$ cat src/rtl/vx_wb_arbiter_if.sv
// Commit-stream bundle between the execute units (sources) and the writeback arbiter.
// The arbiter is the slave; the out_* side is the ack-free writeback stream it produces.
interface vx_wb_arbiter_if #(
  parameter int NUM_INPUTS = 4,
  parameter int DATAW      = 64
);
  localparam int SRC_W = (NUM_INPUTS > 1) ? $clog2(NUM_INPUTS) : 1;

  logic [NUM_INPUTS-1:0]       in_valid;
  logic [NUM_INPUTS*DATAW-1:0] in_data;
  logic [NUM_INPUTS-1:0]       in_sop;
  logic [NUM_INPUTS-1:0]       in_eop;
  logic [NUM_INPUTS-1:0]       in_ready;
  logic                        out_valid;
  logic [DATAW-1:0]            out_data;
  logic                        out_sop;
  logic                        out_eop;
  logic [SRC_W-1:0]            out_src;

  modport master (
    output in_valid, in_data, in_sop, in_eop,
    input  in_ready, out_valid, out_data, out_sop, out_eop, out_src
  );

  modport slave (
    input  in_valid, in_data, in_sop, in_eop,
    output in_ready, out_valid, out_data, out_sop, out_eop, out_src
  );
endinterface

$ cat src/rtl/vx_wb_arbiter.sv
// Packet-aware round-robin merge of execute-unit commit streams into one registered,
// ack-free writeback stream, with a saturating conflict counter.
//
//   state    | meaning
//   UNLOCKED | between packets; round-robin scan from rr_ptr picks the grant
//   LOCKED   | mid-packet; only lock_idx may be granted, everyone else stalls
module vx_wb_arbiter #(
  parameter int NUM_INPUTS = 4,
  parameter int DATAW      = 64,
  parameter int PERF_W     = 32
) (
  input  logic              clk,
  input  logic              reset,
  vx_wb_arbiter_if.slave    bus,
  output logic [PERF_W-1:0] perf_conflicts
);
  localparam int SRC_W = (NUM_INPUTS > 1) ? $clog2(NUM_INPUTS) : 1;

  typedef enum logic {UNLOCKED = 1'b0, LOCKED = 1'b1} state_t;

  state_t                state, state_nxt;
  logic [SRC_W-1:0]      lock_idx, lock_nxt;
  logic [SRC_W-1:0]      rr_ptr, rr_nxt;
  logic [SRC_W-1:0]      grant_idx, cand;
  logic                  grant_vld;
  logic [NUM_INPUTS-1:0] grant_oh;
  logic                  conflict;

  logic                  out_valid_q;
  logic [DATAW-1:0]      out_data_q;
  logic                  out_sop_q;
  logic                  out_eop_q;
  logic [SRC_W-1:0]      out_src_q;

  always_comb begin
    state_nxt = state;
    lock_nxt  = lock_idx;
    rr_nxt    = rr_ptr;
    grant_vld = 1'b0;
    grant_idx = '0;
    cand      = '0;
    grant_oh  = '0;

    if (state == LOCKED) begin
      grant_vld = bus.in_valid[lock_idx];
      grant_idx = lock_idx;
    end else begin
      // Scan from the far end so the candidate closest to rr_ptr is written last.
      for (int k = NUM_INPUTS - 1; k >= 0; k--) begin
        cand = SRC_W'((int'(rr_ptr) + k) % NUM_INPUTS);
        if (bus.in_valid[cand]) begin
          grant_vld = 1'b1;
          grant_idx = cand;
        end
      end
    end

    if (grant_vld) begin
      grant_oh = NUM_INPUTS'(1) << grant_idx;
      if (bus.in_eop[grant_idx]) begin
        state_nxt = UNLOCKED;
        rr_nxt    = SRC_W'((int'(grant_idx) + 1) % NUM_INPUTS);
      end else begin
        state_nxt = LOCKED;
        lock_nxt  = grant_idx;
      end
    end
  end

  assign conflict      = |(bus.in_valid & ~grant_oh);
  assign bus.in_ready  = grant_oh;
  assign bus.out_valid = out_valid_q;
  assign bus.out_data  = out_data_q;
  assign bus.out_sop   = out_sop_q;
  assign bus.out_eop   = out_eop_q;
  assign bus.out_src   = out_src_q;

  always_ff @(posedge clk or posedge reset) begin
    if (reset) begin
      state          <= UNLOCKED;
      lock_idx       <= '0;
      rr_ptr         <= '0;
      out_valid_q    <= 1'b0;
      out_data_q     <= '0;
      out_sop_q      <= 1'b0;
      out_eop_q      <= 1'b0;
      out_src_q      <= '0;
      perf_conflicts <= '0;
    end else begin
      state       <= state_nxt;
      lock_idx    <= lock_nxt;
      rr_ptr      <= rr_nxt;
      out_valid_q <= grant_vld;
      // Payload holds its last value across bubbles.
      if (grant_vld) begin
        out_data_q <= bus.in_data[grant_idx*DATAW +: DATAW];
        out_sop_q  <= bus.in_sop[grant_idx];
        out_eop_q  <= bus.in_eop[grant_idx];
        out_src_q  <= grant_idx;
      end
      if (conflict && !(&perf_conflicts))
        perf_conflicts <= perf_conflicts + 1'b1;
    end
  end
endmodule

$ cat src/flat_wrapper.sv
// flat-port wrapper written by rule: the top's interface ports become plain ports
module vx_wb_arbiter_flat 
#(
  parameter int NUM_INPUTS = 4,
  parameter int DATAW      = 64,
  parameter int PERF_W     = 32
)
  (clk, reset, perf_conflicts, bus_in_valid, bus_in_data, bus_in_sop, bus_in_eop, bus_in_ready, bus_out_valid, bus_out_data, bus_out_sop, bus_out_eop, bus_out_src);
  vx_wb_arbiter_if #(.NUM_INPUTS(NUM_INPUTS), .DATAW(DATAW)) bus_i ();
  input  logic clk;
  input  logic reset;
  output logic [PERF_W-1:0] perf_conflicts;
  input wire logic [$bits(bus_i.in_valid)-1:0] bus_in_valid;
  input wire logic [$bits(bus_i.in_data)-1:0] bus_in_data;
  input wire logic [$bits(bus_i.in_sop)-1:0] bus_in_sop;
  input wire logic [$bits(bus_i.in_eop)-1:0] bus_in_eop;
  output wire logic [$bits(bus_i.in_ready)-1:0] bus_in_ready;
  output wire logic [$bits(bus_i.out_valid)-1:0] bus_out_valid;
  output wire logic [$bits(bus_i.out_data)-1:0] bus_out_data;
  output wire logic [$bits(bus_i.out_sop)-1:0] bus_out_sop;
  output wire logic [$bits(bus_i.out_eop)-1:0] bus_out_eop;
  output wire logic [$bits(bus_i.out_src)-1:0] bus_out_src;
  assign bus_i.in_valid = bus_in_valid;
  assign bus_i.in_data = bus_in_data;
  assign bus_i.in_sop = bus_in_sop;
  assign bus_i.in_eop = bus_in_eop;
  assign bus_in_ready = bus_i.in_ready;
  assign bus_out_valid = bus_i.out_valid;
  assign bus_out_data = bus_i.out_data;
  assign bus_out_sop = bus_i.out_sop;
  assign bus_out_eop = bus_i.out_eop;
  assign bus_out_src = bus_i.out_src;
  vx_wb_arbiter #(.NUM_INPUTS(NUM_INPUTS), .DATAW(DATAW), .PERF_W(PERF_W)) u_core (.clk(clk), .reset(reset), .bus(bus_i), .perf_conflicts(perf_conflicts));
endmodule
$ cat config.mk
export PLATFORM = ihp-sg13g2
export DESIGN_NAME = vx_wb_arbiter_flat
export DESIGN_NICKNAME = d
export VERILOG_FILES = /design/src/rtl/vx_wb_arbiter_if.sv /design/src/rtl/vx_wb_arbiter.sv /design/src/flat_wrapper.sv
export SDC_FILE = /design/constraint.sdc
export NUM_CORES = 1
export LEC_CHECK = 0
export ABC_AREA = 1
export BUFFER_PORTS_ARGS = -buffer_cell sg13g2_buf_4
export CORE_UTILIZATION = 29
export DETAILED_ROUTE_END_ITERATION = 16
export MAX_ROUTING_LAYER = Metal4
export RECOVER_POWER = 100
export SLEW_MARGIN = 20
export SYNTH_ARGS = -nofsm -noshare
export SYNTH_HDL_FRONTEND = slang
export SYNTH_SLANG_ARGS = --single-unit
$ cat constraint.sdc
create_clock -name clk -period 2.4 [get_ports clk]
set_input_delay 0.24 -clock clk [delete_from_list [all_inputs] [get_ports clk]]
set_output_delay 0.24 -clock clk [all_outputs]
set_load 0.02 [all_outputs]
==> results of run 1 <==
-- worst max path at each step --
stage	slack (ns)	startpoint	to	cells past startpoint
4_1_cts	0.006	u_core.perf_conflicts[2]	u_core.perf_conflicts[7]	16
3_5_place_dp	0.05	u_core.perf_conflicts[2]	u_core.perf_conflicts[30]	13
5_1_grt	-0.24	u_core.perf_conflicts[1]	u_core.perf_conflicts[2]	31
6_report	-0.08	u_core.perf_conflicts[1]	u_core.perf_conflicts[2]	32
2_1_floorplan	0.13	reset	u_core.bus.out_data[0]	1
3_3_place_gp	0.07	u_core.perf_conflicts[2]	u_core.perf_conflicts[30]	13
-- synthesized netlist by cell type (all sizes together) (2+ instances only) --
library cell | number | share of area (%)
nor2b | 64 | 5.2
a22oi | 70 | 6.8
buf | 56 | 4.0
inv | 108 | 5.3
xnor2 | 9 | 1.2
a221oi | 62 | 8.1
dfrbpq | 106 | 47
a21o | 5 | 0.57
o21ai | 17 | 1.4
nand4 | 11 | 1.1
a21oi | 75 | 6.1
nand2b | 2 | 0.16
nor2 | 28 | 1.8
nor3 | 13 | 1.6
nand3 | 35 | 2.8
xor2 | 5 | 0.65
nand2 | 99 | 6.4
-- power breakdown --
part	total [uW]	internal, uW	switching [uW]
Clock	1540	1010	531
Combinational	5020	1870	3150
Sequential	3760	3510	243
Total	10300	6390	3920
-- repair_timing --
| action | CTS | global route |
|---|---|---|
| setup endpoints to repair | 1 | 91 |
| gates cloned | 0 | 0 |
| resized for setup | 1 | 52 |
| pin swaps | 2 | 27 |
| setup buffers | 1 | 48 |
-- state kept, by name (all words and copies together), names as in the netlist --
| signal | count |
|---|---|
| u_core.lock_idx | 2 |
| u_core.state | 1 |
| u_core.rr_ptr | 2 |
| u_core.bus.out_valid | 1 |
| u_core.bus.out_data | 64 |
| u_core.perf_conflicts | 32 |
| u_core.bus.out_eop | 1 |
| u_core.bus.out_sop | 1 |
| u_core.bus.out_src | 2 |
-- logic make-up after synthesis --
| kind of cell | after synthesis |
|---|---|
| simple gates | 255 |
| compound gates | 229 |
| buf+inv | 164 |
| flops | 106 |
| xor+xnor | 14 |
-- stage by stage --
stage	utilization (%)	worst slack, ns	instance area (um^2)	total power (uW)	TNS [ns]
floorplan	-	0.130	11200	6580	0
global placement	45.1	0.0747	17000	8940	0
detailed placement	45.1	0.0472	17000	9020	0
CTS	47.2	0.00566	17800	10600	0
global route	47.4	-0.241	17900	11000	-4.76
finish	47.4	-0.0841	17900	10300	-0.458
-- metal layers --
layer / global-route usage [%] / vias to the layer above / share of wire [%]
Metal5: - / - / 0
Metal4: 0.0649 / 0 / 2.5
Metal3: 16.7 / 151 / 47
Metal2: 23.1 / 3489 / 50
Metal1: - / 3754 / -
-- final cells by class --
class | count | area [um^2]
clock inverter | 6 | 32.7
clock buffer | 17 | 749
timing repair buffer | 534 | 6270
sequential | 106 | 5200
multi-input combinational | 498 | 5040
inverter | 108 | 593
fill | 2285 | 19900
-- critical path, delay by kind of cell (launching register included) --
family / cells / cell delay (ns)
buffers and inverters: 27 / 1.88
and+or+nand+nor: 5 / 0.28
DFF: 1 / 0.20
==> out/qor.txt, run 1 <==
Outcome -> finished with violations
Violated checks -> max-fanout violations, negative setup slack
DR vias/cell -> 5.83
Fraction of the mapped netlist area in compound gates -> 22.9%
Max-slew violation count -> 0
Final-layout worst hold slack -> 0.153 ns
Clock Tree Root -> buf_8
Clock tree from TritonCTS -> built
Leading cell types in the layout, fill and taps excluded -> buf_4 (305), buf_1 (206), inv_1 (111)
Final number of setup-violating endpoints -> 23
Count of max-cap constraint violations -> 0
End point of the most critical hold path -> u_core.bus.out_data[26]
Type of origin of the critical path -> flop
Final HPWL DP -> 34.3 mm
Chip width -> 231 um
VDD IR-drop max -> 19600 uV
Worst Setup End Kind -> flop
Total of buffers placed on input and output ports -> 374
Crit Path Max Fanout -> 3
# placed instances -> 1197
Crit path kind -> reg2reg
Setup repair after global routing missed its margin -> yes
Total die area -> 53500 um^2
Cell area after technology mapping -> 11200 um^2
Via count of the first global-routing pass -> 7576
Deepest clock path buffer count -> 2
Worst flop-to-flop path endpoint -> u_core.perf_conflicts[2]
Power density cells -> 577 nW/um^2
TritonCTS buffer count -> 17
Post-Synthesis Cells -> 768
Commonest non-fill, non-tap cell in the layout -> buf_4
Antenna violations before repair -> 0
Avg Inst Size Synth -> 14.5 um^2
Net count after synthesis -> 1038
Min Clock Period, post-route -> 2.48 ns
Fraction of layout instances using a drive strength above 1 -> 30.4%
DRT Metal2 WL -> 21.0 mm
Routed via count -> 7394
Logic depth of the worst register-to-register path -> 32
Routed wire length -> 41.8 mm
Htree depth -> 4
Multiplexer share of the synthesized area -> 0%
Required time of the worst setup path -> 2.59 ns
Slowest library cell on the worst path -> dfrbpq_2
Sequential-to-total area share from yosys stat -> 46.5%
Maximum number of pins on one net before global-route repair -> 17
Maximum cell stage delay along the critical path -> 0.20 ns
Top flip-flop cell by instance count after synthesis -> dfrbpq_1
Combinational family with the most area after synthesis -> compound AO/OA/AOI/OAI gates
Final layout net count -> 1535
XOR/XNOR Fraction of Synth Area -> 1.82%
Number of iterations in the first detailed-routing pass -> 4
Worst clock skew -> 0.00826 ns
Latest clock arrival within the worst-skew pair -> 0.30 ns
Total inserted antenna cells -> 0
Routed Antenna Nets -> 0
Layout-stage area growth over the synthesis result -> 60.1%
Worst slew slack as a fraction of its limit -> 88.9%
Number of max-fanout violations in the final report -> 1
Most used cell, CP -> buf_1
Site row count -> 51
Synthesis warning total -> 1
Total gr overflow -> 0
Wire length on Metal4 -> 1.03 mm
Final standard cell count with taps included and fillers excluded -> 1269
Achievable clock frequency -> 403 MHz
Synthesized flop and latch total -> 106
Simple-gate share of the synthesized area -> 19.5%
1st-iter DRT viols -> 457
Endpoints failing hold -> 0
Starting density of the core -> 29.6%
Chip height -> 231 um
HP Start -> bus_in_data[26]
Number of hold-repair buffers added at the cts stage -> 0
Path type of the worst min-delay path -> in2reg
Clock input transition at the sequential cells of the worst setup and hold paths -> 0.03 ns
Worst r2r src -> u_core.perf_conflicts[1]
Clock sink count -> 106
GP Congestion -> 0.791
R2r setup slk -> -0.08 ns
Detailed-route DRC error count -> 0
Floorplan Core Area -> 37800 um^2
Leakage power -> 1.38 uW
Least setup slack across all paths after layout -> -0.0841 ns
Number of instances on the worst hold path -> 3
Wire length of the first global-routing pass -> 58.5 mm
Tapcells inserted -> 0
I/O Pins -> 375
Data arrival time of the critical path -> 2.67 ns
Ratio of final minimum period to clock period -> 104%
Average wire per cell in the routed design -> 32.9 um
Actual slew at the worst max-slew pin -> 0.277 ns
Global-route usage over all layers -> 13.6%
Detailed-routed wire length on Metal3 -> 19.7 mm
Cell variety after synth -> 24
Note: power is estimated with default switching activity, not from simulation.
==> inputs of run 2 (changes only) <==
--- a/config.mk
+++ b/config.mk
@@ -10,6 +10,7 @@
 export CORE_UTILIZATION = 29
 export DETAILED_ROUTE_END_ITERATION = 16
 export MAX_ROUTING_LAYER = Metal4
+export PLACE_DENSITY = 0.63
 export RECOVER_POWER = 100
 export SLEW_MARGIN = 20
 export SYNTH_ARGS = -nofsm -noshare
==> run 2 against run 1 <==
Net effect:
- the flow still finishes with violations (max-fanout violations, negative setup slack)
- maximum frequency rose by 3.0%
- global-route usage increased by 0.37 points
- hold slack improved by 0.0039 ns
- first-iteration DRC count fell by 12%
- worst setup slack better by 0.073 ns
- clock power hardly changed
- die area unchanged
- flip-flop and latch count did not move
- register-to-register slack improved by 0.07 ns
- critical endpoint unchanged
- largest cell class unchanged
==> out/qor.txt, run 2 (synthesis results as in run 1) <==
Crit Path Max Fanout -> 7
Deepest clock path buffer count -> 2
Chip height -> 231 um
Number of fill cells in the layout -> 2302
Fraction of layout instances using a drive strength above 1 -> 32.0%
Data arrival time of the critical path -> 2.59 ns
CP bufs+invs -> 3
Site row count -> 51
Final layout net count -> 1513
Commonest non-fill, non-tap cell in the layout -> buf_4
Outcome -> finished with violations
Htree depth -> 4
Critical Path End -> u_core.perf_conflicts[2]
Clock tree from TritonCTS -> built
Total of buffers placed on input and output ports -> 374
Floorplan Core Area -> 37800 um^2
Worst flop-to-flop path endpoint -> u_core.perf_conflicts[2]
Via count of the first global-routing pass -> 7753
Maximum number of pins on one net before global-route repair -> 17
GP Congestion -> 0.805
Max-slew violation count -> 0
Detailed-route DRC error count -> 0
Leakage power -> 1.38 uW
DR vias/cell -> 5.83
Endpoints failing hold -> 0
Final-layout worst hold slack -> 0.157 ns
R2r setup slk -> -0.01 ns
Tapcells inserted -> 0
I/O Pins -> 375
Total inserted antenna cells -> 0
Crit path kind -> reg2reg
Worst setup timing slack at the placement stage -> -0.00544 ns
Least setup slack across all paths after layout -> -0.0111 ns
Leading cell types in the layout, fill and taps excluded -> buf_4 (296), buf_1 (188), inv_1 (112)
Final design area excluding fillers -> 17800 um^2
Worst slew slack as a fraction of its limit -> 86.7%
Detailed-routed wire length on Metal3 -> 20.3 mm
Power density cells -> 579 nW/um^2
Violated checks -> max-fanout violations, negative setup slack
Layout-stage area growth over the synthesis result -> 59.9%
Logic depth of the worst register-to-register path -> 17
Actual slew at the worst max-slew pin -> 0.333 ns
Count of max-cap constraint violations -> 0
1st-iter DRT viols -> 404
Total gr overflow -> 0
DRT Metal2 WL -> 20.2 mm
Maximum cell stage delay along the critical path -> 0.22 ns
Total cell area at the placement stage -> 17100 um^2
Number of flip-flops in the largest register -> 64
Routed via count -> 7264
First element of the critical path -> u_core.perf_conflicts[0]
Ratio of final minimum period to clock period -> 100%
Slowest library cell on the worst path -> nand4_1
Chip width -> 231 um
Number of max-fanout violations in the final report -> 1
Critical path cell sequence -> nand2_2 > nor3_2 > nand4_1 > nor3_2 > nand4_1 > nor3_2 > nand4_1 > nor3_2 > nand4_1 > nor3_2 > nand4_1 > buf_2 > buf_8 > buf_16 > nand2_2 > nand2_2 > nand2_2
TritonCTS buffer count -> 17
Clock sink count -> 106
Worst Setup End Kind -> flop
Number of hold-repair buffers added at the cts stage -> 0
Top layer in use -> Metal4
VDD IR-drop max -> 9120 uV
Total die area -> 53500 um^2
Routed wire length -> 41.6 mm
Wire length on Metal4 -> 1.20 mm
Achievable clock frequency -> 415 MHz
Worst path depth -> 17
Path type of the worst min-delay path -> in2reg
Worst r2r src -> u_core.perf_conflicts[0]
Required time of the worst setup path -> 2.58 ns
Clock Tree Root -> buf_8
Clock input transition at the sequential cells of the worst setup and hold paths -> 0.03 ns
Worst clock skew -> 0.00385 ns
Latest clock arrival within the worst-skew pair -> 0.30 ns
Setup repair after global routing missed its margin -> yes
Global-route usage over all layers -> 14.0%
Starting density of the core -> 29.6%
Final number of setup-violating endpoints -> 7
Type of origin of the critical path -> flop
Number of instances on the worst hold path -> 3
Number of iterations in the first detailed-routing pass -> 5
Antenna violations before repair -> 0
Wire length of the first global-routing pass -> 59.8 mm
Average wire per cell in the routed design -> 33.4 um
Min Clock Period, post-route -> 2.41 ns
Largest delay share family, worst path -> simple AND/OR/NAND/NOR gates
Final HPWL DP -> 35.0 mm
Routed Antenna Nets -> 0
==> run 2: metal layers <==
| layer | GRT usage (%) | vias up |
|---|---|---|
| Metal2 | 23.1 | 3399 |
| Metal5 | - | - |
| Metal4 | 0 | 0 |
| Metal3 | 17.7 | 148 |
| Metal1 | - | 3717 |
==> run 2: worst reg2reg max path, stage delays in order, from the launching register on <==
cell,delay (ns)
dfrbpq_2,0.19
nand2_2,0.07
nor3_2,0.12
nand4_1,0.21
nor3_2,0.13
nand4_1,0.18
nor3_2,0.14
nand4_1,0.18
nor3_2,0.16
nand4_1,0.23
nor3_2,0.14
nand4_1,0.13
buf_2,0.13
buf_8,0.10
buf_16,0.08
nand2_2,0.03
nand2_2,0.05
nand2_2,0.03
==> run 2: area by class of cell <==
cell class | instances | area (um^2) | area share, %
flip-flops and latches | 106 | 5200 | 29.1
inverters | 108 | 591 | 3.31
repair buffers | 512 | 6170 | 34.6
clock buffers | 17 | 749 | 4.20
multi-input cells | 498 | 5110 | 28.6
clock inverters | 6 | 32.7 | 0.183
==> run 2: per-stage QoR <==
| step | std cells | setup TNS [ns] | util, % | total power, uW |
|---|---|---|---|---|
| final | 1247 | -0.0409 | 47.3 | 10300 |
| after global routing | 1247 | -4.49 | 47.3 | 11100 |
| after CTS | 1226 | 0 | 47.3 | 10700 |
| after detailed placement | 1202 | -0.00544 | 45.2 | 9130 |
| after global placement | 1202 | 0 | 45.2 | 9070 |
| after floorplan | 768 | 0 | - | 6580 |
==> run 2: how the worst min path moves through the flow <==
stage | from | endpoint | slack (ns)
floorplan | u_core.lock_idx[1] | u_core.lock_idx[1] | 0.30
global placement | u_core.bus.out_data[40] | u_core.bus.out_data[40] | 0.29
detailed placement | u_core.bus.out_data[15] | u_core.bus.out_data[15] | 0.29
CTS | bus_in_data[4] | u_core.bus.out_data[4] | 0.13
global route | bus_in_data[45] | u_core.bus.out_data[45] | 0.13
finish | bus_in_data[45] | u_core.bus.out_data[45] | 0.16
==> run 2: repair_timing <==
action	CTS	global route
setup endpoints to repair	2	86
setup buffers	1	21
cloned	0	0
pin swaps	0	30
gates resized for setup	1	82
==> run 2: where the power goes <==
part           switching, uW  internal (uW)  total (uW)
clock network            532           1010        1540
registers                233           3510        3740
logic                   3190           1870        5050
total                   3950           6380       10300
==> inputs of run 3 (changes only) <==
--- a/config.mk
+++ b/config.mk
@@ -5,12 +5,11 @@
 export SDC_FILE = /design/constraint.sdc
 export NUM_CORES = 1
 export LEC_CHECK = 0
-export ABC_AREA = 1
 export BUFFER_PORTS_ARGS = -buffer_cell sg13g2_buf_4
 export CORE_UTILIZATION = 29
 export DETAILED_ROUTE_END_ITERATION = 16
 export MAX_ROUTING_LAYER = Metal4
-export PLACE_DENSITY = 0.63
+export PLACE_DENSITY = 0.6
 export RECOVER_POWER = 100
 export SLEW_MARGIN = 20
 export SYNTH_ARGS = -nofsm -noshare
==> constraint.sdc (replaced) <==
create_clock -name clk -period 2.3 [get_ports clk]
set_input_delay 0.23 -clock clk [delete_from_list [all_inputs] [get_ports clk]]
set_output_delay 0.23 -clock clk [all_outputs]
set_load 0.02 [all_outputs]
==> run 3 against run 2 <==
Net effect:
- the run ends with max-fanout violations unresolved
- largest power group unchanged
- combinational power fell by 5.9%
- die area is 1.3% higher
- register-to-register slack better by 0.28 ns
- core utilization shrank 2.9 points
- clock-buffer cell count unchanged
- clock power up 3%
- highest routed layer unchanged
- critical path depth down 8
- routed wire length shrank 7.8%
==> out/qor.txt, run 3 <==
Top cells by area, synth -> dfrbpq_1 (46%), mux2_1 (12%), a22oi_1 (6.2%)
DR vias/cell -> 5.77
Synthesis warning total -> 1
CP bufs+invs -> 2
Routed via count -> 6316
Leading cell types by count after synthesis -> dfrbpq_1 (106), mux2_1 (74), o21ai_1 (69)
GP Congestion -> 0.797
Total inserted antenna cells -> 0
Final-layout worst hold slack -> 0.136 ns
Internal Dissipation -> 6700 uW
Clock input transition at the sequential cells of the worst setup and hold paths -> 0.03 ns
Routed Antenna Nets -> 0
Sequential-to-total area share from yosys stat -> 45.8%
Simple-gate share of the synthesized area -> 14.2%
Cell area after technology mapping -> 11300 um^2
Cell variety after synth -> 33
Data arrival time of the critical path -> 2.21 ns
Detailed-route DRC error count -> 0
Resize count post-CTS -> 0
Net switching component of the power -> 3740 uW
Starting density of the core -> 29.8%
Crit path kind -> reg2reg
Endpoints failing hold -> 0
Clock sink count -> 106
VDD IR-drop max -> 8580 uV
Count leader, synth -> dfrbpq_1
Site row count -> 51
Actual slew at the worst max-slew pin -> 0.528 ns
Tapcells inserted -> 0
Fraction of the mapped netlist area in compound gates -> 18.1%
Violated checks -> max-fanout violations
Fraction of layout instances using a drive strength above 1 -> 27.1%
Htree depth -> 4
Deepest clock path buffer count -> 2
Clock Tree Root -> buf_8
Final layout net count -> 1361
Slowest library cell on the worst path -> a221oi_1
Max-slew violation count -> 0
Combinational family with the most area after synthesis -> compound AO/OA/AOI/OAI gates
Global-route usage over all layers -> 12.9%
Post-Synthesis Cells -> 655
Chip width -> 233 um
Setup TNS Final -> 0 ns
Min Clock Period, post-route -> 2.03 ns
Seq pwr share -> 39.3%
Largest delay share family, worst path -> simple AND/OR/NAND/NOR gates
Total of buffers placed on input and output ports -> 374
Maximum number of pins on one net before global-route repair -> 17
Via count of the first global-routing pass -> 7149
Maximum cell stage delay along the critical path -> 0.48 ns
Average wire per cell in the routed design -> 35.1 um
Achievable clock frequency -> 492 MHz
Final number of setup-violating endpoints -> 0
Total die area -> 54200 um^2
Worst clock skew -> 0.0103 ns
Setup repair after global routing missed its margin -> no
I/O Pins -> 375
Final HPWL DP -> 33.1 mm
Worst Setup End Kind -> flop
Top flip-flop cell by instance count after synthesis -> dfrbpq_1
Total gr overflow -> 0
Floorplan Core Area -> 38000 um^2
Avg Inst Size Synth -> 17.3 um^2
Power density cells -> 619 nW/um^2
Leading cell types in the layout, fill and taps excluded -> buf_4 (269), buf_1 (203), dfrbpq_1 (106)
1st-iter DRT viols -> 251
Commonest non-fill, non-tap cell in the layout -> buf_4
TritonCTS buffer count -> 17
Outcome -> finished with violations
Required time of the worst setup path -> 2.48 ns
Chip height -> 233 um
Clock tree from TritonCTS -> built
Path type of the worst min-delay path -> in2reg
Routed wire length -> 38.4 mm
Number of iterations in the first detailed-routing pass -> 4
Combinational fraction of design power -> 45.5%
Ratio of final minimum period to clock period -> 88.3%
Type of origin of the critical path -> flop
Wire length of the first global-routing pass -> 55.1 mm
Synthesized flop and latch total -> 106
Number of hold-repair buffers added at the cts stage -> 0
Number of max-fanout violations in the final report -> 1
Count of max-cap constraint violations -> 0
Critical path cell sequence -> mux2_1 > or3_1 > nand3_1 > inv_2 > nand2_1 > a221oi_1 > buf_1 > nor3_1 > xor2_1
Post-synthesis cell type with the largest combined area -> dfrbpq_1
Worst slew slack as a fraction of its limit -> 78.9%
XOR/XNOR Fraction of Synth Area -> 3.59%
Latest clock arrival within the worst-skew pair -> 0.31 ns
Antenna violations before repair -> 0
Share of the synthesized area in the top cell type -> 45.8%
Post-CTS Repair Setup Buffers -> 0
Crit Path Max Fanout -> 8
Net count after synthesis -> 925
Fraction of power consumed by the clock network -> 15.2%
Leakage power -> 1.44 uW
Layout-stage area growth over the synthesis result -> 48.7%
Multiplexer share of the synthesized area -> 12.2%
Net switching share of the total power -> 35.8%
Number of flip-flops in the largest register -> 64
## run 3: metal layers
| metal | share of wire, % | vias to the layer above | wire length, um | track usage (%) |
|---|---|---|---|---|
| Metal1 | - | 3327 | - | - |
| Metal4 | 1.0 | 0 | 385 | 0 |
| Metal2 | 47 | 2926 | 18200 | 20.5 |
| Metal3 | 51 | 63 | 19800 | 17.0 |
| Metal5 | 0 | - | 0 | - |
## run 3: cells by family (layout without fill, tap and decap cells)
kind of cell	count (synthesis)	count (layout)
multiplexers	75	75
XOR/XNOR	28	28
AO/OA/AOI/OAI	210	210
AND/OR/NAND/NOR	161	161
flip-flops	106	106
buffers and inverters	75	515
## run 3: path summary, 6_finish.rpt
check / startpoint / to / slack, ns / cells past startpoint
setup / recovery: u_core.lock_idx[1] / u_core.perf_conflicts[25] / 0.27 / 9
hold / removal: bus_in_data[58] / u_core.bus.out_data[58] / 0.14 / 3
setup reg to reg: u_core.lock_idx[1] / u_core.perf_conflicts[25] / 0.27 / 9
hold reg to reg: u_core.perf_conflicts[11] / u_core.perf_conflicts[11] / 0.28 / 1
max in group asynchronous: reset / u_core.bus.out_data[32] / 1.15 / 5
min in group asynchronous: reset / u_core.bus.out_data[55] / 0.49 / 3
## run 3: layout make-up
| class | count | area, um^2 |
|---|---|---|
| clock inverter | 6 | 32.7 |
| timing repair buffer | 477 | 5440 |
| multi-input combinational | 474 | 5360 |
| clock buffer | 17 | 749 |
| inverter | 15 | 83.5 |
| sequential | 106 | 5190 |
| fill | 2369 | 21200 |
## run 3: worst register-to-register path, stage by stage (launching register included)
cell,delay [ns]
dfrbpq_1,0.21
mux2_1,0.15
or3_1,0.08
nand3_1,0.28
inv_2,0.13
nand2_1,0.11
a221oi_1,0.48
buf_1,0.28
nor3_1,0.10
xor2_1,0.10
## run 3: per-stage QoR
step / cell area, um^2 / total power [uW] / setup WS, ns / instances / util (%)
2_1_floorplan: 11300 / 7120 / 0.0403 / 655 / -
3_3_place_gp: 17000 / 9500 / 0.180 / 1072 / 44.7
3_5_place_dp: 17000 / 9510 / 0.101 / 1072 / 44.7
4_1_cts: 17800 / 11100 / 0.175 / 1095 / 46.7
5_1_grt: 16900 / 11100 / 0.0677 / 1095 / 44.3
6_report: 16900 / 10400 / 0.270 / 1095 / 44.3
## run 3: power by group through the flow
stage / combinational, uW / clock, uW / sequential (uW)
2_1_floorplan: 2640 / 0 / 4470
3_3_place_gp: 5340 / 0 / 4160
3_5_place_dp: 5350 / 0 / 4160
4_1_cts: 5350 / 1620 / 4150
5_1_grt: 5240 / 1690 / 4190
6_report: 4750 / 1590 / 4100
